**src/rtl/proc_scheduler_pkg.sv**
```systemverilog
// Shared definitions for the round-robin process scheduler: default sizing,
// the reset quantum and the FSM state encoding.
package proc_scheduler_pkg;

    localparam int NPROC_DEF       = 8;    // process slots (power of two, 2..8)
    localparam int QW_DEF          = 16;   // quantum counter width
    localparam int DEF_QUANTUM_DEF = 100;  // quantum loaded at reset

    typedef enum logic [1:0] {
        S_IDLE,    // nothing scheduled
        S_RUN,     // cur_proc owns the core, quantum counting down
        S_REQ,     // preemption requested, waiting for swap_ack
        S_SWITCH   // single cycle: install next_proc, reload quantum
    } state_t;

endpackage

```
**src/rtl/proc_scheduler_if.sv**
```systemverilog
// Core <-> scheduler signal bundle. The master side is the core / OS
// (drives control and process management), the slave side is the scheduler.
interface proc_scheduler_if
    import proc_scheduler_pkg::*;
#(
    parameter int NPROC = NPROC_DEF,
    parameter int QW    = QW_DEF
);
    localparam int LW = $clog2(NPROC);

    logic             sched_en;
    logic             hlt;
    logic             kernel_mode;
    logic             quantum_wr;
    logic [QW-1:0]    quantum_in;
    logic             proc_create;
    logic             proc_kill;
    logic [LW-1:0]    proc_id;
    logic             swap_ack;
    logic             intrpt_req;
    logic [LW-1:0]    cur_proc;
    logic [LW-1:0]    next_proc;
    logic [NPROC-1:0] ready_mask;
    logic             idle;

    modport master (
        output sched_en, hlt, kernel_mode, quantum_wr, quantum_in,
               proc_create, proc_kill, proc_id, swap_ack,
        input  intrpt_req, cur_proc, next_proc, ready_mask, idle
    );

    modport slave (
        input  sched_en, hlt, kernel_mode, quantum_wr, quantum_in,
               proc_create, proc_kill, proc_id, swap_ack,
        output intrpt_req, cur_proc, next_proc, ready_mask, idle
    );

endinterface

```
**src/rtl/proc_scheduler_rr_picker.sv**
```systemverilog
// Round-robin search: first ready slot strictly after cur_proc, wrapping
// NPROC-1 -> 0. cur_proc itself is visited last, so it is returned only when
// it is the sole ready slot. Returns 0 with valid=0 when nothing is ready.
module proc_scheduler_rr_picker #(
    parameter int NPROC = 8,
    localparam int LW   = $clog2(NPROC)
) (
    input  logic [NPROC-1:0] ready_mask,
    input  logic [LW-1:0]    cur_proc,
    output logic [LW-1:0]    next_proc,
    output logic             valid
);

    logic [LW-1:0] idx;

    // Scan farthest-to-nearest so the nearest ready slot is the last writer.
    // NOTE: every always_comb output gets a default first; a path that skips an assignment would infer a latch.
    always_comb begin
        next_proc = '0;
        idx       = '0;
        valid     = |ready_mask;
        for (int i = NPROC; i >= 1; i--) begin
            idx = LW'((int'(cur_proc) + i) % NPROC);
            if (ready_mask[idx]) begin
                next_proc = idx;
            end
        end
    end

endmodule

```
**src/rtl/proc_scheduler.sv**
```systemverilog
// Quantum-based round-robin process scheduler. Counts down the running
// process's quantum, requests preemption from the interruption logic when
// it expires and another process is ready, and installs the successor once
// the core acknowledges the context swap.
module proc_scheduler
    import proc_scheduler_pkg::*;
#(
    parameter int NPROC       = NPROC_DEF,
    parameter int QW          = QW_DEF,
    parameter int DEF_QUANTUM = DEF_QUANTUM_DEF
) (
    input logic              clock,
    input logic              reset,
    proc_scheduler_if.slave  bus
);

    localparam int LW = $clog2(NPROC);

    state_t           state, state_nxt;
    logic [LW-1:0]    cur_proc, cur_proc_nxt;
    logic [LW-1:0]    next_q, next_q_nxt;     // successor frozen for REQ / chosen in IDLE
    logic [NPROC-1:0] ready_mask, mask_nxt;
    logic [QW-1:0]    count, count_nxt;
    logic [QW-1:0]    quantum;
    logic             intrpt_req;
    logic             idle;

    logic [LW-1:0]    pick_base;
    logic [LW-1:0]    pick;
    logic             pick_valid;
    logic             dec;
    logic             other_nxt;
    logic [NPROC-1:0] cur_onehot;

    // Ready bits after this cycle's create/kill; kill is applied last so it wins.
    always_comb begin
        mask_nxt = ready_mask;
        if (bus.proc_create) mask_nxt[bus.proc_id] = 1'b1;
        if (bus.proc_kill)   mask_nxt[bus.proc_id] = 1'b0;
    end

    // Search origin: IDLE wants the lowest ready slot (start after NPROC-1);
    // SWITCH re-validates the frozen choice (first ready at or after next_q);
    // otherwise search after the running process.
    always_comb begin
        pick_base = cur_proc;
        if (state == S_IDLE)   pick_base = LW'(NPROC - 1);
        if (state == S_SWITCH) pick_base = next_q - LW'(1);
    end

    proc_scheduler_rr_picker #(.NPROC(NPROC)) rr_picker (
        .ready_mask (ready_mask),
        .cur_proc   (pick_base),
        .next_proc  (pick),
        .valid      (pick_valid)
    );

    // Next-state, quantum countdown and process selection.
    always_comb begin
        state_nxt    = state;
        cur_proc_nxt = cur_proc;
        next_q_nxt   = next_q;
        count_nxt    = count;
        dec          = bus.sched_en && !bus.hlt && !bus.kernel_mode;
        cur_onehot   = '0;
        cur_onehot[cur_proc] = 1'b1;
        other_nxt    = |(mask_nxt & ~cur_onehot);

        case (state)
            S_IDLE: begin
                if (bus.sched_en && pick_valid) begin
                    state_nxt  = S_SWITCH;
                    next_q_nxt = pick;
                end
            end
            S_RUN: begin
                if (mask_nxt == '0) begin
                    state_nxt = S_IDLE;               // cur_proc keeps its last value
                end else if (!mask_nxt[cur_proc]) begin
                    // Running process was killed: it cannot keep the core, so
                    // the switch is requested regardless of sched_en.
                    state_nxt  = S_REQ;
                    next_q_nxt = pick;
                    count_nxt  = '0;
                end else if (dec) begin
                    if (count == QW'(1)) begin
                        if (other_nxt) begin
                            state_nxt  = S_REQ;
                            next_q_nxt = pick;
                            count_nxt  = '0;
                        end else begin
                            count_nxt = quantum;      // sole ready process keeps running
                        end
                    end else begin
                        count_nxt = count - QW'(1);
                    end
                end
            end
            S_REQ: begin
                // sched_en is ignored here: an issued request runs to completion.
                if (bus.swap_ack) state_nxt = S_SWITCH;
            end
            S_SWITCH: begin
                if (!pick_valid) begin
                    state_nxt = S_IDLE;
                end else begin
                    state_nxt    = S_RUN;
                    cur_proc_nxt = pick;
                    count_nxt    = quantum;
                end
            end
            default: state_nxt = S_IDLE;
        endcase
    end

    // State register; intrpt_req and idle are registered from the next state.
    // NOTE: sequential state uses non-blocking assignments so every register samples pre-edge values.
    always_ff @(posedge clock or posedge reset) begin
        if (reset) begin
            state      <= S_IDLE;
            cur_proc   <= '0;
            next_q     <= '0;
            ready_mask <= '0;
            count      <= '0;
            quantum    <= QW'(DEF_QUANTUM);
            intrpt_req <= 1'b0;
            idle       <= 1'b1;
        end else begin
            state      <= state_nxt;
            cur_proc   <= cur_proc_nxt;
            next_q     <= next_q_nxt;
            ready_mask <= mask_nxt;
            count      <= count_nxt;
            if (bus.quantum_wr && (bus.quantum_in != '0)) begin
                quantum <= bus.quantum_in;            // used from the next reload on
            end
            intrpt_req <= (state_nxt == S_REQ);
            idle       <= (state_nxt == S_IDLE);
        end
    end

    assign bus.intrpt_req = intrpt_req;
    assign bus.cur_proc   = cur_proc;
    assign bus.next_proc  = (state == S_REQ) ? next_q : pick;
    assign bus.ready_mask = ready_mask;
    assign bus.idle       = idle;

endmodule

```
**src/flat_wrapper.sv**
```systemverilog
// flat-port wrapper written by rule: the top's interface ports become plain ports
module proc_scheduler_flat import proc_scheduler_pkg::*;
#(
    parameter int NPROC       = NPROC_DEF,
    parameter int QW          = QW_DEF,
    parameter int DEF_QUANTUM = DEF_QUANTUM_DEF
)
  (clock, reset, bus_sched_en, bus_hlt, bus_kernel_mode, bus_quantum_wr, bus_quantum_in, bus_proc_create, bus_proc_kill, bus_proc_id, bus_swap_ack, bus_intrpt_req, bus_cur_proc, bus_next_proc, bus_ready_mask, bus_idle);
  proc_scheduler_if #(.NPROC(NPROC), .QW(QW)) bus_i ();
  input logic clock;
  input logic reset;
  input wire logic [$bits(bus_i.sched_en)-1:0] bus_sched_en;
  input wire logic [$bits(bus_i.hlt)-1:0] bus_hlt;
  input wire logic [$bits(bus_i.kernel_mode)-1:0] bus_kernel_mode;
  input wire logic [$bits(bus_i.quantum_wr)-1:0] bus_quantum_wr;
  input wire logic [$bits(bus_i.quantum_in)-1:0] bus_quantum_in;
  input wire logic [$bits(bus_i.proc_create)-1:0] bus_proc_create;
  input wire logic [$bits(bus_i.proc_kill)-1:0] bus_proc_kill;
  input wire logic [$bits(bus_i.proc_id)-1:0] bus_proc_id;
  input wire logic [$bits(bus_i.swap_ack)-1:0] bus_swap_ack;
  output wire logic [$bits(bus_i.intrpt_req)-1:0] bus_intrpt_req;
  output wire logic [$bits(bus_i.cur_proc)-1:0] bus_cur_proc;
  output wire logic [$bits(bus_i.next_proc)-1:0] bus_next_proc;
  output wire logic [$bits(bus_i.ready_mask)-1:0] bus_ready_mask;
  output wire logic [$bits(bus_i.idle)-1:0] bus_idle;
  assign bus_i.sched_en = bus_sched_en;
  assign bus_i.hlt = bus_hlt;
  assign bus_i.kernel_mode = bus_kernel_mode;
  assign bus_i.quantum_wr = bus_quantum_wr;
  assign bus_i.quantum_in = bus_quantum_in;
  assign bus_i.proc_create = bus_proc_create;
  assign bus_i.proc_kill = bus_proc_kill;
  assign bus_i.proc_id = bus_proc_id;
  assign bus_i.swap_ack = bus_swap_ack;
  assign bus_intrpt_req = bus_i.intrpt_req;
  assign bus_cur_proc = bus_i.cur_proc;
  assign bus_next_proc = bus_i.next_proc;
  assign bus_ready_mask = bus_i.ready_mask;
  assign bus_idle = bus_i.idle;
  proc_scheduler #(.NPROC(NPROC), .QW(QW), .DEF_QUANTUM(DEF_QUANTUM)) u_core (.clock(clock), .reset(reset), .bus(bus_i));
endmodule
```
**config.mk**
```make
export PLATFORM = asap7
export DESIGN_NAME = proc_scheduler_flat
export DESIGN_NICKNAME = d
export VERILOG_FILES = /design/src/rtl/proc_scheduler_pkg.sv /design/src/rtl/proc_scheduler_if.sv /design/src/rtl/proc_scheduler_rr_picker.sv /design/src/rtl/proc_scheduler.sv /design/src/flat_wrapper.sv
export SDC_FILE = /design/constraint.sdc
export NUM_CORES = 1
export LEC_CHECK = 0
export BUFFER_PORTS_ARGS = -buffer_cell BUFx2_ASAP7_75t_R
export CORE_MARGIN = 2.5
export CORE_UTILIZATION = 38
export CORNER = WC
export DETAILED_ROUTE_END_ITERATION = 8
export GPL_ROUTABILITY_DRIVEN = 0
export GPL_TIMING_DRIVEN = 0
export MAX_ROUTING_LAYER = M5
export PLACE_DENSITY = 0.68
export SLEW_MARGIN = 20
export SYNTH_ARGS = -nofsm -noshare
export SYNTH_HDL_FRONTEND = slang
export SYNTH_SLANG_ARGS = --single-unit
```
**constraint.sdc**
```tcl
# times in ps, capacitances in fF
create_clock -name clock -period 833 [get_ports clock]
set_input_delay 166.6 -clock clock [delete_from_list [all_inputs] [get_ports clock]]
set_output_delay 166.6 -clock clock [all_outputs]
set_load 1 [all_outputs]
```
**asap7_excerpts/config.mk**
```make
# From asap7/config.mk (excerpt)
# The design's config.mk overrides what is set with ?=.
export DONT_USE_CELLS          = *x1p*_ASAP7* *xp*_ASAP7*
export DONT_USE_CELLS          += SDF* ICG*
export IO_PLACER_H             ?= M4
export IO_PLACER_V             ?= M5
export MIN_ROUTING_LAYER       ?= M2
export MIN_CLK_ROUTING_LAYER   ?= M4
export MAX_ROUTING_LAYER       ?= M7
```
**asap7_excerpts/tech.lef**
```lef
# From asap7/lef/asap7_tech_1x_201209.lef (excerpt)
LAYER M1
  TYPE ROUTING ;
  DIRECTION VERTICAL ;
  PITCH 0.036 ;
  WIDTH 0.018 ;
END M1
LAYER M2
  TYPE ROUTING ;
  DIRECTION HORIZONTAL ;
  WIDTH 0.018 ;
  PITCH 0.045 0.036 ;
END M2
LAYER M3
  TYPE ROUTING ;
  DIRECTION VERTICAL ;
  PITCH 0.036 ;
  WIDTH 0.018 ;
END M3
LAYER M4
  TYPE ROUTING ;
  DIRECTION HORIZONTAL ;
  PITCH 0.048 ;
  WIDTH 0.024 ;
END M4
LAYER M5
  TYPE ROUTING ;
  DIRECTION VERTICAL ;
  PITCH 0.048 ;
  WIDTH 0.024 ;
END M5
LAYER M6
  TYPE ROUTING ;
  DIRECTION HORIZONTAL ;
  PITCH 0.064 ;
  WIDTH 0.032 ;
END M6
LAYER M7
  TYPE ROUTING ;
  DIRECTION VERTICAL ;
  PITCH 0.064 ;
  WIDTH 0.032 ;
  TYPE ROUTING ;
  DIRECTION VERTICAL ;
END M7
# From asap7/lef/asap7sc7p5t_28_R_1x_220121a.lef (excerpt)
SITE asap7sc7p5t
  CLASS CORE ;
  SIZE 0.054 BY 0.270 ;
END asap7sc7p5t
```
**asap7_excerpts/setRC.tcl**
```tcl
# From asap7/setRC.tcl (excerpt)
# kohm/um and fF/um, for estimates until the routed wires are extracted.
set_layer_rc -layer M2 -resistance 4.62311E-02 -capacitance 1.84542E-01
set_layer_rc -layer M3 -resistance 3.63251E-02 -capacitance 1.53955E-01
set_layer_rc -layer M4 -resistance 2.03083E-02 -capacitance 1.89434E-01
set_layer_rc -layer M5 -resistance 1.93005E-02 -capacitance 1.71593E-01
set_layer_rc -layer M6 -resistance 1.18619E-02 -capacitance 1.76146E-01
set_layer_rc -layer M7 -resistance 1.25311E-02 -capacitance 1.47030E-01
set_wire_rc -signal -resistance 3.23151E-02 -capacitance 1.73323E-01
set_wire_rc -clock -resistance 5.13971E-02 -capacitance 1.44549E-01
```
**asap7_excerpts/cells.lib**
```liberty
/* An excerpt, not the whole library; the values are those that the flow read. It holds, for a
   selection of cell families, the type with the most total area after synthesis of run 1. It also
   covers part of the worst setup path after synthesis of run 1. Some of that path's arcs have their
   delay table, with only the index points near the path's slews and loads. Of an arc's conditions,
   only those that set its delay on the path are kept. The other tables are samples, cut to their
   first index points. All files have the units and conditions of the first. Everything else is left
   out. */
/* asap7/lib/NLDM/asap7sc7p5t_AO_RVT_SS_nldm_211120.lib.gz */
library (asap7sc7p5t_AO_RVT_SS_nldm_211120) {
  delay_model : table_lookup;
  capacitive_load_unit (1,ff);
  leakage_power_unit : "1pW";
  time_unit : "1ps";
  voltage_unit : "1V";
  nom_temperature : 100;
  nom_voltage : 0.63;
  operating_conditions (PVT_0P63V_100C) {
    process : 1;
    temperature : 100;
    voltage : 0.63;
  }
  lu_table_template (delay_template_7x7_x1) {
    variable_1 : input_net_transition;
    variable_2 : total_output_net_capacitance;
  }
  cell (AO21x1_ASAP7_75t_R) {
    area : 0.08748;
    leakage_power () {
      value : 1595.57;
    }
    pin (Y) {
      direction : output;
      function : "(A1 * A2) + (B)";
    }
    pin (A1) {
      direction : input;
      capacitance : 0.514506;
      rise_capacitance : 0.514506;
      fall_capacitance : 0.50706;
    }
    pin (A2) {
      direction : input;
      capacitance : 0.528252;
      rise_capacitance : 0.528014;
      fall_capacitance : 0.528252;
    }
    pin (B) {
      direction : input;
      capacitance : 0.529141;
      rise_capacitance : 0.525341;
      fall_capacitance : 0.529141;
    }
  }
  cell (AO31x2_ASAP7_75t_R) {
    area : 0.23328;
    pin (Y) {
      direction : output;
      function : "(A1 * A2 * A3) + (B)";
      timing () {
        related_pin : "A2";
        timing_sense : positive_unate;
        timing_type : combinational;
        cell_fall (delay_template_7x7_x1) {
          index_1 ("20, 40, 80");
          index_2 ("1.44, 2.88");
          values ( \
            "32.2904, 36.9", \
            "36.9097, 41.5497", \
            "43.6162, 48.4913" \
          );
        }
      }
    }
    pin (A1) {
      direction : input;
      capacitance : 1.02485;
      rise_capacitance : 1.01623;
      fall_capacitance : 1.02485;
    }
    pin (A2) {
      direction : input;
      capacitance : 0.952211;
      rise_capacitance : 0.952211;
      fall_capacitance : 0.949866;
    }
    pin (A3) {
      direction : input;
      capacitance : 0.942882;
      rise_capacitance : 0.942882;
      fall_capacitance : 0.938257;
    }
    pin (B) {
      direction : input;
      capacitance : 0.85922;
      rise_capacitance : 0.85922;
      fall_capacitance : 0.8588;
    }
  }
}
/* asap7/lib/NLDM/asap7sc7p5t_INVBUF_RVT_SS_nldm_220122.lib.gz */
library (asap7sc7p5t_INVBUF_RVT_SS_nldm_211120) {
  lu_table_template (delay_template_7x7_x1) {
    variable_1 : input_net_transition;
    variable_2 : total_output_net_capacitance;
  }
  cell (BUFx2_ASAP7_75t_R) {
    area : 0.0729;
    pin (Y) {
      direction : output;
      function : "A";
      timing () {
        related_pin : "A";
        timing_sense : positive_unate;
        timing_type : combinational;
        cell_rise (delay_template_7x7_x1) {
          index_1 ("10, 20, 40, 80");
          index_2 ("2.88, 5.76, 11.52");
          values ( \
            "31.6256, 41.1868, 59.9505", \
            "35.1704, 44.8399, 63.53", \
            "41.9959, 51.6744, 70.2806", \
            "52.3365, 62.1418, 80.8792" \
          );
        }
      }
    }
    pin (A) {
      direction : input;
      capacitance : 0.5065;
      rise_capacitance : 0.5065;
      fall_capacitance : 0.506375;
    }
  }
}
/* asap7/lib/NLDM/asap7sc7p5t_OA_RVT_SS_nldm_211120.lib.gz */
library (asap7sc7p5t_OA_RVT_SS_nldm_211120) {
  lu_table_template (delay_template_7x7_x1) {
    variable_1 : input_net_transition;
    variable_2 : total_output_net_capacitance;
  }
  power_lut_template (power_template_7x7_x1) {
    variable_1 : input_transition_time;
    variable_2 : total_output_net_capacitance;
  }
  cell (OA211x2_ASAP7_75t_R) {
    area : 0.11664;
    pin (Y) {
      direction : output;
      function : "(A1 * B * C) + (A2 * B * C)";
      timing () {
        related_pin : "A2";
        timing_sense : positive_unate;
        timing_type : combinational;
        cell_fall (delay_template_7x7_x1) {
          index_1 ("10, 20");
          index_2 ("1.44, 2.88");
          values ( \
            "50.0065, 56.1222", \
            "52.4528, 58.554" \
          );
        }
      }
    }
    pin (A1) {
      direction : input;
      capacitance : 0.452518;
      rise_capacitance : 0.450054;
      fall_capacitance : 0.452518;
    }
    pin (A2) {
      direction : input;
      capacitance : 0.481403;
      rise_capacitance : 0.481403;
      fall_capacitance : 0.480953;
    }
    pin (B) {
      direction : input;
      capacitance : 0.364942;
      rise_capacitance : 0.364942;
      fall_capacitance : 0.359935;
    }
    pin (C) {
      direction : input;
      capacitance : 0.375156;
      rise_capacitance : 0.375156;
      fall_capacitance : 0.368269;
    }
  }
  cell (OA21x2_ASAP7_75t_R) {
    area : 0.10206;
    leakage_power () {
      value : 2495.68;
    }
    pin (Y) {
      direction : output;
      function : "(A1 * B) + (A2 * B)";
      internal_power () {
        related_pin : "B";
        when : "(!A1 * A2)";
        rise_power (power_template_7x7_x1) {
          index_1 ("5, 10, 20");
          index_2 ("1.44, 2.88, 5.76");
          values ( \
            "0.137654, 0.143701, 0.149335", \
            "0.135728, 0.141562, 0.147293", \
            "0.132475, 0.137758, 0.143481" \
          );
        }
      }
    }
    pin (A1) {
      direction : input;
      capacitance : 0.513005;
      rise_capacitance : 0.508331;
      fall_capacitance : 0.513005;
    }
    pin (A2) {
      direction : input;
      capacitance : 0.542924;
      rise_capacitance : 0.542924;
      fall_capacitance : 0.542145;
    }
    pin (B) {
      direction : input;
      capacitance : 0.531608;
      rise_capacitance : 0.531608;
      fall_capacitance : 0.525547;
    }
  }
  cell (OA221x2_ASAP7_75t_R) {
    area : 0.23328;
    pin (Y) {
      direction : output;
      function : "(A1 * B1 * C) + (A1 * B2 * C) + (A2 * B1 * C) + (A2 * B2 * C)";
      timing () {
        related_pin : "B1";
        timing_sense : positive_unate;
        timing_type : combinational;
        when : "(A1 * !A2 * !B2 * C)";
        cell_fall (delay_template_7x7_x1) {
          index_1 ("10, 20, 40, 80");
          index_2 ("1.44, 2.88, 5.76");
          values ( \
            "49.1212, 55.1861, 64.7961", \
            "51.4102, 57.4821, 67.0927", \
            "56.0674, 62.1242, 71.7285", \
            "65.6224, 71.7021, 81.3923" \
          );
        }
      }
    }
    pin (A1) {
      direction : input;
      capacitance : 0.803396;
      rise_capacitance : 0.803396;
      fall_capacitance : 0.794871;
    }
    pin (A2) {
      direction : input;
      capacitance : 0.862698;
      rise_capacitance : 0.862698;
      fall_capacitance : 0.849471;
    }
    pin (B1) {
      direction : input;
      capacitance : 0.78509;
      rise_capacitance : 0.78509;
      fall_capacitance : 0.778616;
    }
    pin (B2) {
      direction : input;
      capacitance : 0.84716;
      rise_capacitance : 0.84716;
      fall_capacitance : 0.835798;
    }
    pin (C) {
      direction : input;
      capacitance : 0.839372;
      rise_capacitance : 0.839372;
      fall_capacitance : 0.839136;
    }
  }
}
/* asap7/lib/NLDM/asap7sc7p5t_SEQ_RVT_SS_nldm_220123.lib */
library (asap7sc7p5t_SEQ_RVT_SS_nldm_220123) {
  lu_table_template (delay_template_7x7) {
    variable_1 : input_net_transition;
    variable_2 : total_output_net_capacitance;
  }
  power_lut_template (passive_power_template_7x1) {
    variable_1 : input_transition_time;
  }
  cell (DFFASRHQNx1_ASAP7_75t_R) {
    area : 0.37908;
    leakage_power () {
      value : 4004.39;
    }
    pin (QN) {
      direction : output;
      function : "IQN";
      timing () {
        related_pin : "CLK";
        timing_sense : non_unate;
        timing_type : rising_edge;
        cell_rise (delay_template_7x7) {
          index_1 ("5, 10, 20");
          index_2 ("0.72, 1.44");
          values ( \
            "75.4111, 83.5419", \
            "77.2531, 85.3986", \
            "80.9714, 89.1247" \
          );
        }
      }
    }
    pin (CLK) {
      direction : input;
      capacitance : 0.433982;
      rise_capacitance : 0.433982;
      fall_capacitance : 0.433396;
      internal_power () {
        when : "(!D * !RESETN * !SETN * !QN)";
        rise_power (passive_power_template_7x1) {
          index_1 ("5, 10");
          values ( \
            "0.212268, 0.210696" \
          );
        }
      }
    }
    pin (D) {
      direction : input;
      capacitance : 0.527811;
      rise_capacitance : 0.527811;
      fall_capacitance : 0.521693;
    }
    pin (RESETN) {
      direction : input;
      capacitance : 0.704025;
      rise_capacitance : 0.704025;
      fall_capacitance : 0.701066;
    }
    pin (SETN) {
      direction : input;
      capacitance : 1.02641;
      rise_capacitance : 1.02641;
      fall_capacitance : 1.0259;
    }
    ff (IQN,IQNN) {
      clear : "!SETN";
      clocked_on : "CLK";
      next_state : "!D";
      preset : "!RESETN";
    }
  }
}
/* asap7/lib/NLDM/asap7sc7p5t_SIMPLE_RVT_SS_nldm_211120.lib.gz */
library (asap7sc7p5t_SIMPLE_RVT_SS_nldm_211120) {
  lu_table_template (delay_template_7x7_x1) {
    variable_1 : input_net_transition;
    variable_2 : total_output_net_capacitance;
  }
  cell (AND2x2_ASAP7_75t_R) {
    area : 0.08748;
    pin (Y) {
      direction : output;
      function : "(A * B)";
      timing () {
        related_pin : "A";
        timing_sense : positive_unate;
        timing_type : combinational;
        cell_fall (delay_template_7x7_x1) {
          index_1 ("20, 40, 80");
          index_2 ("1.44, 2.88");
          values ( \
            "34.9035, 39.6551", \
            "42.3114, 47.0452", \
            "54.4402, 59.4088" \
          );
        }
      }
    }
    pin (A) {
      direction : input;
      capacitance : 0.447496;
      rise_capacitance : 0.447496;
      fall_capacitance : 0.437154;
    }
    pin (B) {
      direction : input;
      capacitance : 0.490388;
      rise_capacitance : 0.489888;
      fall_capacitance : 0.490388;
    }
  }
  cell (XNOR2x2_ASAP7_75t_R) {
    area : 0.16038;
    pin (Y) {
      direction : output;
      function : "(A * B) + (!A * !B)";
      timing () {
        related_pin : "B";
        timing_sense : negative_unate;
        timing_type : combinational;
        when : "!A";
        cell_fall (delay_template_7x7_x1) {
          index_1 ("20, 40, 80");
          index_2 ("2.88, 5.76, 11.52");
          values ( \
            "61.5495, 70.5937, 86.0931", \
            "66.9726, 76.0082, 91.496", \
            "74.6678, 83.7015, 99.2027" \
          );
        }
      }
    }
    pin (A) {
      direction : input;
      capacitance : 0.902191;
      rise_capacitance : 0.901377;
      fall_capacitance : 0.902191;
    }
    pin (B) {
      direction : input;
      capacitance : 0.858791;
      rise_capacitance : 0.858791;
      fall_capacitance : 0.773648;
    }
  }
}
```
; Yosys cells after proc, flatten, opt, wreduce, memory -nomap -nowiden
; Index checks and enable logic that the tools add are counted.
[totals]
elab_cells = 123
ff_bits = 50
[classes]
add_sub_neg = 10
bitwise = 5
n_mux = 58
eq_ne = 11
n_lt_le_gt_ge = 12
reduce_logical = 19
[op_table]
columns = operator, count
row1 = $mux 16, 6
row2 = $mux 3, 17
row3 = $lt 3x4->1 const B, 10
row4 = $pmux 16 s2, 1
row5 = $bmux 1 s3, 9
row6 = $and 8x8->8, 2
row7 = $eq 16x1->1 const B, 1
row8 = $mux 8, 2
row9 = $not 8->8, 2
row10 = $reduce_bool 16->1, 1
row11 = $reduce_or 8->1, 2
row12 = $sub 16x1->16 const B, 1
row13 = $mux 2, 7
row14 = $add 3x3->3 const B, 4
row15 = $mux 1, 12
row16 = $logic_not 8->1, 1
row17 = $or 8x8->8, 1
row18 = $pmux 2 s4, 1
row19 = $add 3x1->3 const B, 2
row20 = $add 3x2->3 const B, 2
row21 = $demux 1 s3, 2
row22 = $eq 2x2->1 const B, 3
row23 = $ge 3x1->1 const B, 2
row24 = $logic_and 1x1->1, 6
row25 = other kinds (13), 18

; Depth between registers and ports, before layout
; Gate-level depths: netlist of run 1.
[logic_depth]
ltp_word = 20
mapped_depth = 13
mapped_depth_nobuf = 10

; Cells and area by module
; From an unflattened synthesis of run 1, not the netlist that was laid out.
[hier_totals]
hier_cells = 512
area_unflattened_um2 = 64.050
[modules_own_cells]
columns = module, n_inst, seq_area_each_um2, area_each_um2, cells_each
row1 = proc_scheduler, 1, 18.954, 51.103, 395
row2 = proc_scheduler_rr_picker, 1, 0.000, 12.947, 117

; Worst setup path after synthesis of run 1
; Ideal clock, no wire load.
[synth_path]
kind = reg-to-output
from = register u_core.state[0]
to = output bus_next_proc[0]
path_stages_with_launch = 11
n_path_buf = 1
path_slack_ps = 74.5
arrival_time_ps = 591.9
required_time_ps = 666.4
path_cell_list = DFFASRHQNx1 BUFx2 XNOR2x2 OAI21x1 OA31x2 XNOR2x2 AND2x2 OA211x2 OA221x2 OA22x2 AO31x2
[synth_via]
elab_chain_len = 15
word_cells_on_any_way = 38
[synth_rtl]
columns = element, line
row1 = "start, declared", proc_scheduler.sv:19  ; state_t state, state_nxt;
row2 = "start signal, assigned", proc_scheduler.sv:129  ; state <= state_nxt;
row3 = $logic_not 2->1, proc_scheduler.sv:47  ; if (state == S_IDLE) pick_base = LW'(NPROC - 1);
row4 = $mux 3, proc_scheduler.sv:47
row5 = $mux 3, proc_scheduler.sv:48  ; if (state == S_SWITCH) pick_base = next_q - LW'(1);
row6 = $add 3x1->3, proc_scheduler_rr_picker.sv:23  ; idx = LW'((int'(cur_proc) + i) % NPROC);
row7 = $bmux 1 s3, proc_scheduler_rr_picker.sv:24  ; if (ready_mask[idx]) begin
row8 = $mux 1 (not written as such), proc_scheduler_rr_picker.sv:24
row9 = $mux 3 (8 in a row), proc_scheduler_rr_picker.sv:24
row10 = $mux 3 (*), proc_scheduler.sv:144  ; assign bus.next_proc = (state == S_REQ) ? next_q : pick;
row11 = "end, declared", flat_wrapper.sv:23  ; output wire logic [$bits(bus_i.next_proc)-1:0] bus_next_proc;
; Mark *: on every way between the ends. The rest lies on a longest branch, timed or not. The select of a mux whose other input is x is not followed.

; Worst setup path after layout of run 1
[layout_path]
from = register u_core.next_q[0]
to = output bus_next_proc[0]
[layout_via]
elab_chain_len = 14
word_cells_on_any_way = 35
[layout_rtl]
columns = element, line
row1 = "start, declared", proc_scheduler.sv:21  ; logic [LW-1:0] next_q, next_q_nxt;
row2 = "start signal, assigned", proc_scheduler.sv:131  ; next_q <= next_q_nxt;
row3 = $sub 3x1->3, proc_scheduler.sv:48
row4 = $mux 3, proc_scheduler.sv:48
row5 = $add 3x1->3, proc_scheduler_rr_picker.sv:23
row6 = $bmux 1 s3, proc_scheduler_rr_picker.sv:24
row7 = $mux 1 (not written as such), proc_scheduler_rr_picker.sv:24
row8 = $mux 3 (8 in a row), proc_scheduler_rr_picker.sv:24
row9 = $mux 3 (*), proc_scheduler.sv:144
; Marked as above.

; Cells and area after synthesis of run 1, for the excerpt's cell types
[synth_cells_by_type]
columns = cell, count, total_area_um2
row1 = DFFASRHQNx1, 50, 18.954
row2 = OA21x2, 41, 4.184
row3 = OA211x2, 25, 2.916
row4 = AO21x1, 33, 2.887
row5 = AND2x2, 27, 2.362
row6 = BUFx2, 24, 1.750
row7 = AO31x2, 5, 1.166
row8 = XNOR2x2, 7, 1.123
row9 = OA221x2, 1, 0.233
row10 = other types (30), 280, 28.898
row11 = total, 493, 64.473

; Slew, load and delay along the worst setup path after synthesis of run 1
; Ideal clock, no wire load.
[synth_launch]
kind = reg-to-output
launch_clock_arrival_ps = 0.0
[synth_arcs]
columns = cell, pins, edge_in_out, input_slew_ps, load_cap_fF, cell_delay_ps
row1 = DFFASRHQNx1, CLK->QN, rise->rise, 0.0, 0.51, 71.2
row2 = BUFx2, A->Y, rise->rise, 26.5, 6.34, 48.9
row3 = XNOR2x2, B->Y, rise->fall, 50.4, 4.16, 73.0
row4 = OAI21x1, A2->Y, fall->rise, 32.3, 5.05, 49.7
row5 = OA31x2, B1->Y, rise->rise, 86.1, 2.64, 65.4
row6 = XNOR2x2, B->Y, rise->fall, 30.6, 3.19, 65.4
row7 = AND2x2, A->Y, fall->fall, 30.4, 1.92, 40.3
row8 = OA211x2, A2->Y, fall->fall, 18.0, 1.18, 50.9
row9 = OA221x2, B1->Y, fall->fall, 23.2, 0.51, 48.2
row10 = OA22x2, A1->Y, fall->fall, 16.7, 2.92, 46.4
row11 = AO31x2, A2->Y, fall->fall, 27.0, 1.00, 32.5
[synth_path_end]
arrival_time_ps = 591.9
required_time_ps = 666.4
path_slack_ps = 74.5

==> impl_metrics.prom, run 1 <==
# TYPE chip_impl_metric gauge
chip_impl_metric{name="ff2ff_path_depth",unit=""} 11
chip_impl_metric{name="cp.arrival",unit="ps"} 714
chip_impl_info{name="end_kind",value="output pin"} 1
chip_impl_metric{name="synthesis.area",unit="um^2"} 64.5
chip_impl_info{name="clock_tree.root_cell",value="BUFx4"} 1
chip_impl_metric{name="maximum_number_of_pins_on_one_net_before_global_route_repair",unit=""} 22
chip_impl_metric{name="finalSetupViolations",unit=""} 3
chip_impl_metric{name="syn2layout_area_growth",unit="%"} 19.4
chip_impl_metric{name="placed_cells_incl_taps",unit=""} 679
chip_impl_metric{name="cts_buffers",unit=""} 5
chip_impl_metric{name="ctsHoldBuffers",unit=""} 0
chip_impl_metric{name="num_rows",unit=""} 47
chip_impl_metric{name="route.detailed.vias_per_inst",unit=""} 7.50
chip_impl_metric{name="number_of_global_route_vias_before_repair",unit=""} 4910
chip_impl_metric{name="timing.final.max_slew_violations",unit=""} 0
chip_impl_metric{name="fin_skew",unit="ps"} 8.38
chip_impl_metric{name="ant_nets",unit=""} 0
chip_impl_metric{name="wl",unit="um"} 1550
chip_impl_metric{name="clock_latency",unit="ps"} 91
chip_impl_metric{name="antenna_cells",unit=""} 0
chip_impl_metric{name="detail_route.first_pass.iterations",unit=""} 4
chip_impl_metric{name="portBuffers",unit=""} 41
chip_impl_info{name="violations_in_the_final_reports",value="setup timing"} 1
chip_impl_metric{name="tightestPinTransition",unit="ps"} 120
chip_impl_metric{name="register_area",unit="um^2"} 19.0
chip_impl_metric{name="cts_htree_levels",unit=""} 2
chip_impl_metric{name="multiInputGateArea",unit="um^2"} 41.8
chip_impl_metric{name="m4RoutedLength",unit="um"} 143
chip_impl_metric{name="tritoncts_num_sinks",unit=""} 50
chip_impl_metric{name="final_cell_count_no_fill",unit=""} 711
chip_impl_metric{name="hold_viol_final",unit=""} 0
chip_impl_metric{name="synth.yosys.warnings",unit=""} 1
chip_impl_info{name="most_frequent_cells_in_the_layout",value="BUFx2 (68), DFFASRHQNx1 (50), TIEHIx1 (50)"} 1
chip_impl_info{name="rsz0062_at_grt",value="true"} 1
chip_impl_metric{name="post-route-worst-setup-slack",unit="ps"} -47.5
chip_impl_metric{name="die_area",unit="um^2"} 325
chip_impl_metric{name="vias_post_dr",unit=""} 5336
chip_impl_metric{name="dr_wl_m3",unit="um"} 792
chip_impl_info{name="min-delay-path-class",value="input pin to async pin"} 1
chip_impl_metric{name="fillerInstances",unit=""} 850
chip_impl_metric{name="synthCells",unit=""} 493
chip_impl_metric{name="io-pin-count",unit=""} 44
chip_impl_info{name="final_common_cell",value="BUFx2"} 1
chip_impl_metric{name="routedLengthm2",unit="um"} 569
chip_impl_info{name="reg2reg_to",value="u_core.next_q[1]"} 1
chip_impl_metric{name="placeableCoreArea",unit="um^2"} 164
chip_impl_metric{name="post-dp-hpwl",unit="um"} 1180
chip_impl_metric{name="drc",unit=""} 0
chip_impl_metric{name="synth_seq_area_share",unit="%"} 29.4
chip_impl_info{name="synth.largest_area_cell",value="DFFASRHQNx1"} 1
chip_impl_metric{name="initial_core_util",unit="%"} 39.2
chip_impl_info{name="status",value="finished with violations"} 1
chip_impl_info{name="critical_path.reg2reg.startpoint",value="u_core.next_q[0]"} 1
chip_impl_metric{name="clockBufferDepth",unit=""} 2
chip_impl_metric{name="avgSynthCellArea",unit="um^2"} 0.131
chip_impl_metric{name="layout.nets",unit=""} 644
chip_impl_metric{name="reg2reg_setup_slack",unit="ps"} 180
chip_impl_metric{name="route.detailed.wl_per_inst",unit="um"} 2.18
chip_impl_info{name="critPathLaunchType",value="flip-flop"} 1
chip_impl_metric{name="finalCritPeriodShare",unit="%"} 106
chip_impl_metric{name="drtIter0Drc",unit=""} 121
chip_impl_metric{name="number_of_distinct_library_cell_variants_in_the_gate_level_netlist_after_synthesis",unit=""} 39
chip_impl_info{name="setup.worst_path.class",value="flip-flop to output pin"} 1
chip_impl_metric{name="drive_above_1_share",unit="%"} 43.6
chip_impl_metric{name="cap_viol_max_count",unit=""} 0
chip_impl_metric{name="gr-usage-all-layers",unit="%"} 7.36
chip_impl_metric{name="dieWidth",unit="um"} 18.0
chip_impl_info{name="synth_top_cells_by_area",value="DFFASRHQNx1 (29%), OA21x2 (6.5%), OA211x2 (4.5%)"} 1
chip_impl_metric{name="grt_remaining_overflow",unit=""} 0
chip_impl_metric{name="postSynthRegisterBits",unit=""} 50
chip_impl_metric{name="cp_data_required_time",unit="ps"} 666
chip_impl_metric{name="die_y",unit="um"} 18.0
chip_impl_metric{name="final.min_clock_period",unit="ps"} 881
chip_impl_metric{name="maxSlewHeadroom",unit="%"} 62.5
chip_impl_metric{name="netlist.area_leader.share",unit="%"} 29.4
chip_impl_info{name="cts_tree",value="built"} 1
chip_impl_metric{name="cp_max_fo",unit=""} 8
chip_impl_metric{name="grt_pass1_wl",unit="um"} 2450
chip_impl_metric{name="clkTransAtPathRegs",unit="ps"} 49
chip_impl_metric{name="maxClockFrequency",unit="GHz"} 1.14
## flip-flops by register name, indices dropped and copies added, names as in the netlist
| signal | cells |
|---|---|
| u_core.bus.idle | 1 |
| u_core.next_q | 3 |
| u_core.bus.ready_mask | 8 |
| u_core.count | 16 |
| u_core.bus.cur_proc | 3 |
| u_core.quantum | 16 |
| u_core.state | 2 |
| u_core.bus.intrpt_req | 1 |
## synthesized netlist by cell type (all sizes together)
cell type	number
BUF	30
OA211	25
OAI21	11
INV	37
AOI21	17
OA22	9
AOI221	1
OA21	41
OA31	6
AO21	33
AO221	12
XNOR2	7
AND4	10
AO32	6
OR5	2
AO31	5
NOR3	2
OR4	12
AO22	3
OR2	12
AND3	24
OR3	30
AND2	27
AO211	3
NAND2	33
DFFASRHQN	50
AND5	5
OA221	1
NOR2	17
XOR2	9
TIEHI	1
AOI211	2
AOI22	5
OAI22	5
## cell type report
| cell class | count | share of cell area, % |
|---|---|---|
| Multi-Input combinational cell | 375 | 54.3 |
| Sequential cell | 50 | 24.6 |
| Timing Repair Buffer | 67 | 7.04 |
| Buffer | 30 | 3.71 |
| Tap cell | 94 | 3.56 |
| Tie cell | 50 | 2.84 |
| Inverter | 37 | 2.29 |
| Clock inverter | 3 | 0.966 |
| Clock buffer | 5 | 0.663 |
## stage by stage
stage | TNS (ps) | hold slack [ps] | cell area [um^2] | utilization, % | setup WS, ps
2_1_floorplan | 0 | 89.1 | 66.6 | - | 74.5
3_3_place_gp | 0 | 94.3 | 72.3 | 44.0 | 6.69
3_5_place_dp | -1.91 | 94.8 | 72.8 | 44.3 | -1.19
4_1_cts | -128 | 91.4 | 76.7 | 46.7 | -43.2
5_1_grt | -181 | 89.7 | 77.0 | 46.8 | -64.7
6_report | -139 | 89.7 | 77.0 | 46.8 | -47.5
## repair_timing
action	CTS	global route
setup endpoints to repair	3	3
setup buffers	23	1
pin swaps	24	15
resized for setup	34	6
## worst max-delay path by stage
stage               slack [ps]                to              from  cells past startpoint
global placement             7  bus_next_proc[0]   u_core.state[0]                     11
detailed placement          -1  bus_next_proc[1]   u_core.state[0]                     11
CTS                        -43  bus_next_proc[0]   u_core.state[0]                     11
floorplan                   74  bus_next_proc[0]   u_core.state[0]                     10
finish                     -48  bus_next_proc[0]  u_core.next_q[0]                     10
global route               -65  bus_next_proc[0]   u_core.state[0]                     13
## kinds of logic (layout without fill, tap and decap cells)
| family | count (synthesis) | after routing | share of synthesized area (%) |
|---|---|---|---|
| AOI/OAI and AO/OA | 185 | 185 | 35.4 |
| xor gates and xnor gates | 16 | 16 | 3.98 |
| buffers and inverters | 67 | 142 | 6.47 |
| DFF | 50 | 50 | 29.4 |
| other | 1 | 50 | 0.0678 |
| and+or+nand+nor | 174 | 174 | 24.6 |
## critical path, cell delays in order (launching register included)
cell and delay [ps]:
DFFASRHQNx1 133, OR3x2 87, OA211x2 67, AO21x2 50
AND2x4 35, OR3x1 44, OA211x2 57, OA221x2 49
OA22x2 42, AO31x2 30, BUFx3 26
## routing by layer
metal | vias to the layer above | share of wire (%) | global-route usage [%]
M1 | 2015 | - | -
M2 | 2981 | 37 | 12.2
M3 | 305 | 51 | 11.9
M4 | 35 | 9.2 | 1.82
M5 | 0 | 3.0 | 1.41
M6 | 0 | 0 | -
M7 | - | 0 | -
Power of run 1 is left out: the tool's default activity adds up to more than one toggle a clock period on the data nets, which glitch-free logic cannot reach.
==> run 2: changes to the inputs <==
ABC_AREA = 1   (was unset)
==> impl_metrics.prom, run 2 <==
# TYPE chip_impl_metric gauge
chip_impl_metric{name="gr-usage-all-layers",unit="%"} 6.86
chip_impl_metric{name="route.detailed.vias_per_inst",unit=""} 6.34
chip_impl_metric{name="cp.arrival",unit="ps"} 680
chip_impl_metric{name="die_area",unit="um^2"} 332
chip_impl_metric{name="fin_tns_setup",unit="ps"} -38.2
chip_impl_metric{name="tightestPinTransition",unit="ps"} 142
chip_impl_info{name="final_common_cell",value="INVx1"} 1
chip_impl_metric{name="clock_latency",unit="ps"} 91
chip_impl_info{name="status",value="finished with violations"} 1
chip_impl_metric{name="cts_buffers",unit=""} 5
chip_impl_metric{name="synth.yosys.warnings",unit=""} 1
chip_impl_info{name="grt-busiest-layer",value="M3"} 1
chip_impl_metric{name="ys_async_sr_fraction",unit="%"} 100
chip_impl_metric{name="avgSynthCellArea",unit="um^2"} 0.117
chip_impl_info{name="synth-main-ff-cell",value="DFFASRHQNx1"} 1
chip_impl_metric{name="finalSetupViolations",unit=""} 3
chip_impl_info{name="violations_in_the_final_reports",value="setup timing"} 1
chip_impl_metric{name="timing.final.max_slew_violations",unit=""} 0
chip_impl_metric{name="layout.nets",unit=""} 738
chip_impl_metric{name="cts_htree_levels",unit=""} 2
chip_impl_metric{name="grt_remaining_overflow",unit=""} 0
chip_impl_metric{name="final.min_clock_period",unit="ps"} 847
chip_impl_metric{name="m4_track_utilization_from_global_routing",unit="%"} 1.66
chip_impl_metric{name="tritoncts_num_sinks",unit=""} 50
chip_impl_metric{name="detail_route.first_pass.iterations",unit=""} 3
chip_impl_metric{name="number_of_distinct_library_cell_variants_in_the_gate_level_netlist_after_synthesis",unit=""} 29
chip_impl_metric{name="antenna_cells",unit=""} 0
chip_impl_metric{name="io-pin-count",unit=""} 44
chip_impl_metric{name="wl",unit="um"} 1410
chip_impl_metric{name="maxClockFrequency",unit="GHz"} 1.18
chip_impl_info{name="synth.largest_area_cell",value="DFFASRHQNx1"} 1
chip_impl_metric{name="drc",unit=""} 0
chip_impl_metric{name="m3_usage",unit="%"} 11.2
chip_impl_metric{name="ctsHoldBuffers",unit=""} 0
chip_impl_metric{name="drtIter0Drc",unit=""} 87
chip_impl_metric{name="initial_core_util",unit="%"} 39.0
chip_impl_metric{name="fillerInstances",unit=""} 878
chip_impl_info{name="critPathLaunchType",value="flip-flop"} 1
chip_impl_info{name="cts_tree",value="built"} 1
chip_impl_metric{name="global_route.usage.m2",unit="%"} 11.1
chip_impl_metric{name="portBuffers",unit=""} 43
chip_impl_metric{name="postSynthRegisterBits",unit=""} 50
chip_impl_info{name="setup.worst_path.class",value="flip-flop to output pin"} 1
chip_impl_metric{name="die_y",unit="um"} 18.2
chip_impl_metric{name="route.detailed.wl_per_inst",unit="um"} 1.74
chip_impl_info{name="biggestRegsByFlops",value="u_core.count (16), u_core.quantum (16), u_core.bus.ready_mask (8)"} 1
chip_impl_metric{name="maximum_number_of_pins_on_one_net_before_global_route_repair",unit=""} 23
chip_impl_metric{name="synth_seq_area_share",unit="%"} 28.5
chip_impl_metric{name="post-route-worst-setup-slack",unit="ps"} -13.6
chip_impl_info{name="clock_tree.root_cell",value="BUFx4"} 1
chip_impl_metric{name="clkTransAtPathRegs",unit="ps"} 47
chip_impl_info{name="most_frequent_cells_in_the_layout",value="INVx1 (93), BUFx2 (82), NAND2x1 (76)"} 1
chip_impl_metric{name="num_rows",unit=""} 48
chip_impl_metric{name="grt_pass1_wl",unit="um"} 2290
chip_impl_metric{name="fin_worst_hold_slack",unit="ps"} 86.8
chip_impl_metric{name="ant_nets",unit=""} 0
chip_impl_metric{name="drive_above_1_share",unit="%"} 26.9
chip_impl_metric{name="syn2layout_area_growth",unit="%"} 20.5
chip_impl_metric{name="hold_viol_final",unit=""} 0
chip_impl_info{name="synth_top_cells_by_area",value="DFFASRHQNx1 (28%), OAI21x1 (12%), NAND2x1 (10%)"} 1
chip_impl_metric{name="vias_post_dr",unit=""} 5115
chip_impl_metric{name="post-place-ws",unit="ps"} 11.5
chip_impl_metric{name="dieWidth",unit="um"} 18.2
chip_impl_info{name="synth_commonest_cells",value="INVx1 (97), NAND2x1 (79), OAI21x1 (68)"} 1
chip_impl_info{name="yosysMostFrequentCell",value="INVx1"} 1
chip_impl_metric{name="synthesis.area",unit="um^2"} 66.6
chip_impl_info{name="end_kind",value="output pin"} 1
chip_impl_metric{name="netlist.area_leader.share",unit="%"} 28.5
chip_impl_metric{name="cap_viol_max_count",unit=""} 0
chip_impl_metric{name="synthCells",unit=""} 571
chip_impl_metric{name="clockBufferDepth",unit=""} 2
chip_impl_info{name="rsz0062_at_grt",value="true"} 1
chip_impl_metric{name="cp_max_fo",unit=""} 7
chip_impl_metric{name="fin_skew",unit="ps"} 8.47
chip_impl_info{name="min-delay-path-class",value="input pin to async pin"} 1
chip_impl_metric{name="placeableCoreArea",unit="um^2"} 171
chip_impl_metric{name="post-dp-hpwl",unit="um"} 1120
chip_impl_metric{name="number_of_global_route_vias_before_repair",unit=""} 4869
chip_impl_metric{name="maxSlewHeadroom",unit="%"} 55.7
chip_impl_metric{name="finalCritPeriodShare",unit="%"} 102
chip_impl_metric{name="cp_data_required_time",unit="ps"} 666
[run 2: changes by cell type in the layout (fill, tap and decap cells not counted), sizes merged, moves of 12 or more]
cell | before | now
AO221 | 12 | 0
NAND2 | 33 | 79
OAI21 | 11 | 69
INV | 38 | 103
OA211 | 25 | 0
AOI22 | 5 | 19
NOR2 | 17 | 51
OR3 | 30 | 3
OA21 | 41 | 14
AOI21 | 17 | 36
[run 2: stage by stage]
step                cell area, um^2  utilization (%)  instances
finish                         80.2             47.0        807
global route                   80.2             47.0        807
detailed placement             75.2             44.0        761
CTS                            79.7             46.7        803
global placement               74.6             43.7        759
floorplan                      68.7                -        620
[run 2: kinds of logic after synthesis]
logic type / share of synthesized area, %
DFF: 28.5
xor gates and xnor gates: 5.30
adders and majority gates: 0.197
AOI/OAI and AO/OA: 29.0
other: 0.0657
buffers and inverters: 9.73
and+or+nand+nor: 27.2
[run 2: path summary, 6_finish.rpt]
kind	startpoint	end	slack, ps	cells after the start
max	u_core.state[1]	bus_next_proc[2]	-14	17
min	reset	u_core.count[11]	87	2
max reg2reg	u_core.state[1]	u_core.bus.cur_proc[1]	175	18
min reg2reg	u_core.quantum[8]	u_core.count[8]	113	3
max in group asynchronous	reset	u_core.bus.idle	596	4
min in group clock	bus_quantum_in[4]	u_core.quantum[4]	99	2
[run 2: metal layers]
layer  wire, um  vias up
M5           48        0
M7            0        -
M4          112       35
M1            -     2069
M6            0        0
M3          723      204
M2          524     2807
[run 2: final cells by class]
| cell class | instances | area (um^2) | share of cell area [%] |
|---|---|---|---|
| multi-input combinational | 395 | 41.6 | 51.8 |
| inverter | 101 | 4.59 | 5.73 |
| clock buffer | 5 | 0.510 | 0.636 |
| buffer | 25 | 2.22 | 2.76 |
| timing repair buffer | 82 | 6.79 | 8.47 |
| tie | 50 | 2.19 | 2.73 |
| tap | 96 | 2.80 | 3.49 |
| sequential | 50 | 19.0 | 23.6 |
| clock inverter | 3 | 0.569 | 0.709 |
[run 2: worst max-delay path, stage by stage, from the launching register on]
cell         delay, ps
DFFASRHQNx1        102
BUFx6f              39
NOR2x2              36
INVx3               19
OAI21x1             15
NAND2x1             30
BUFx6f              41
NAND2x2             23
XNOR2x2             60
AOI21x1             23
NOR2x1              33
INVx2               26
NOR2x1              22
AOI21x1             21
OAI21x1             19
AOI22x1             29
AOI21x1             19
BUFx3               32
[run 2: timing repair]
action                     4_1_cts  5_1_grt
gates resized for setup         30        3
setup endpoints to repair        3        3
cloned                           2        0
pin swaps                       19       19
hold endpoints to repair         0        0
setup buffers                   32        4
Power of run 2 is left out for the same reason.
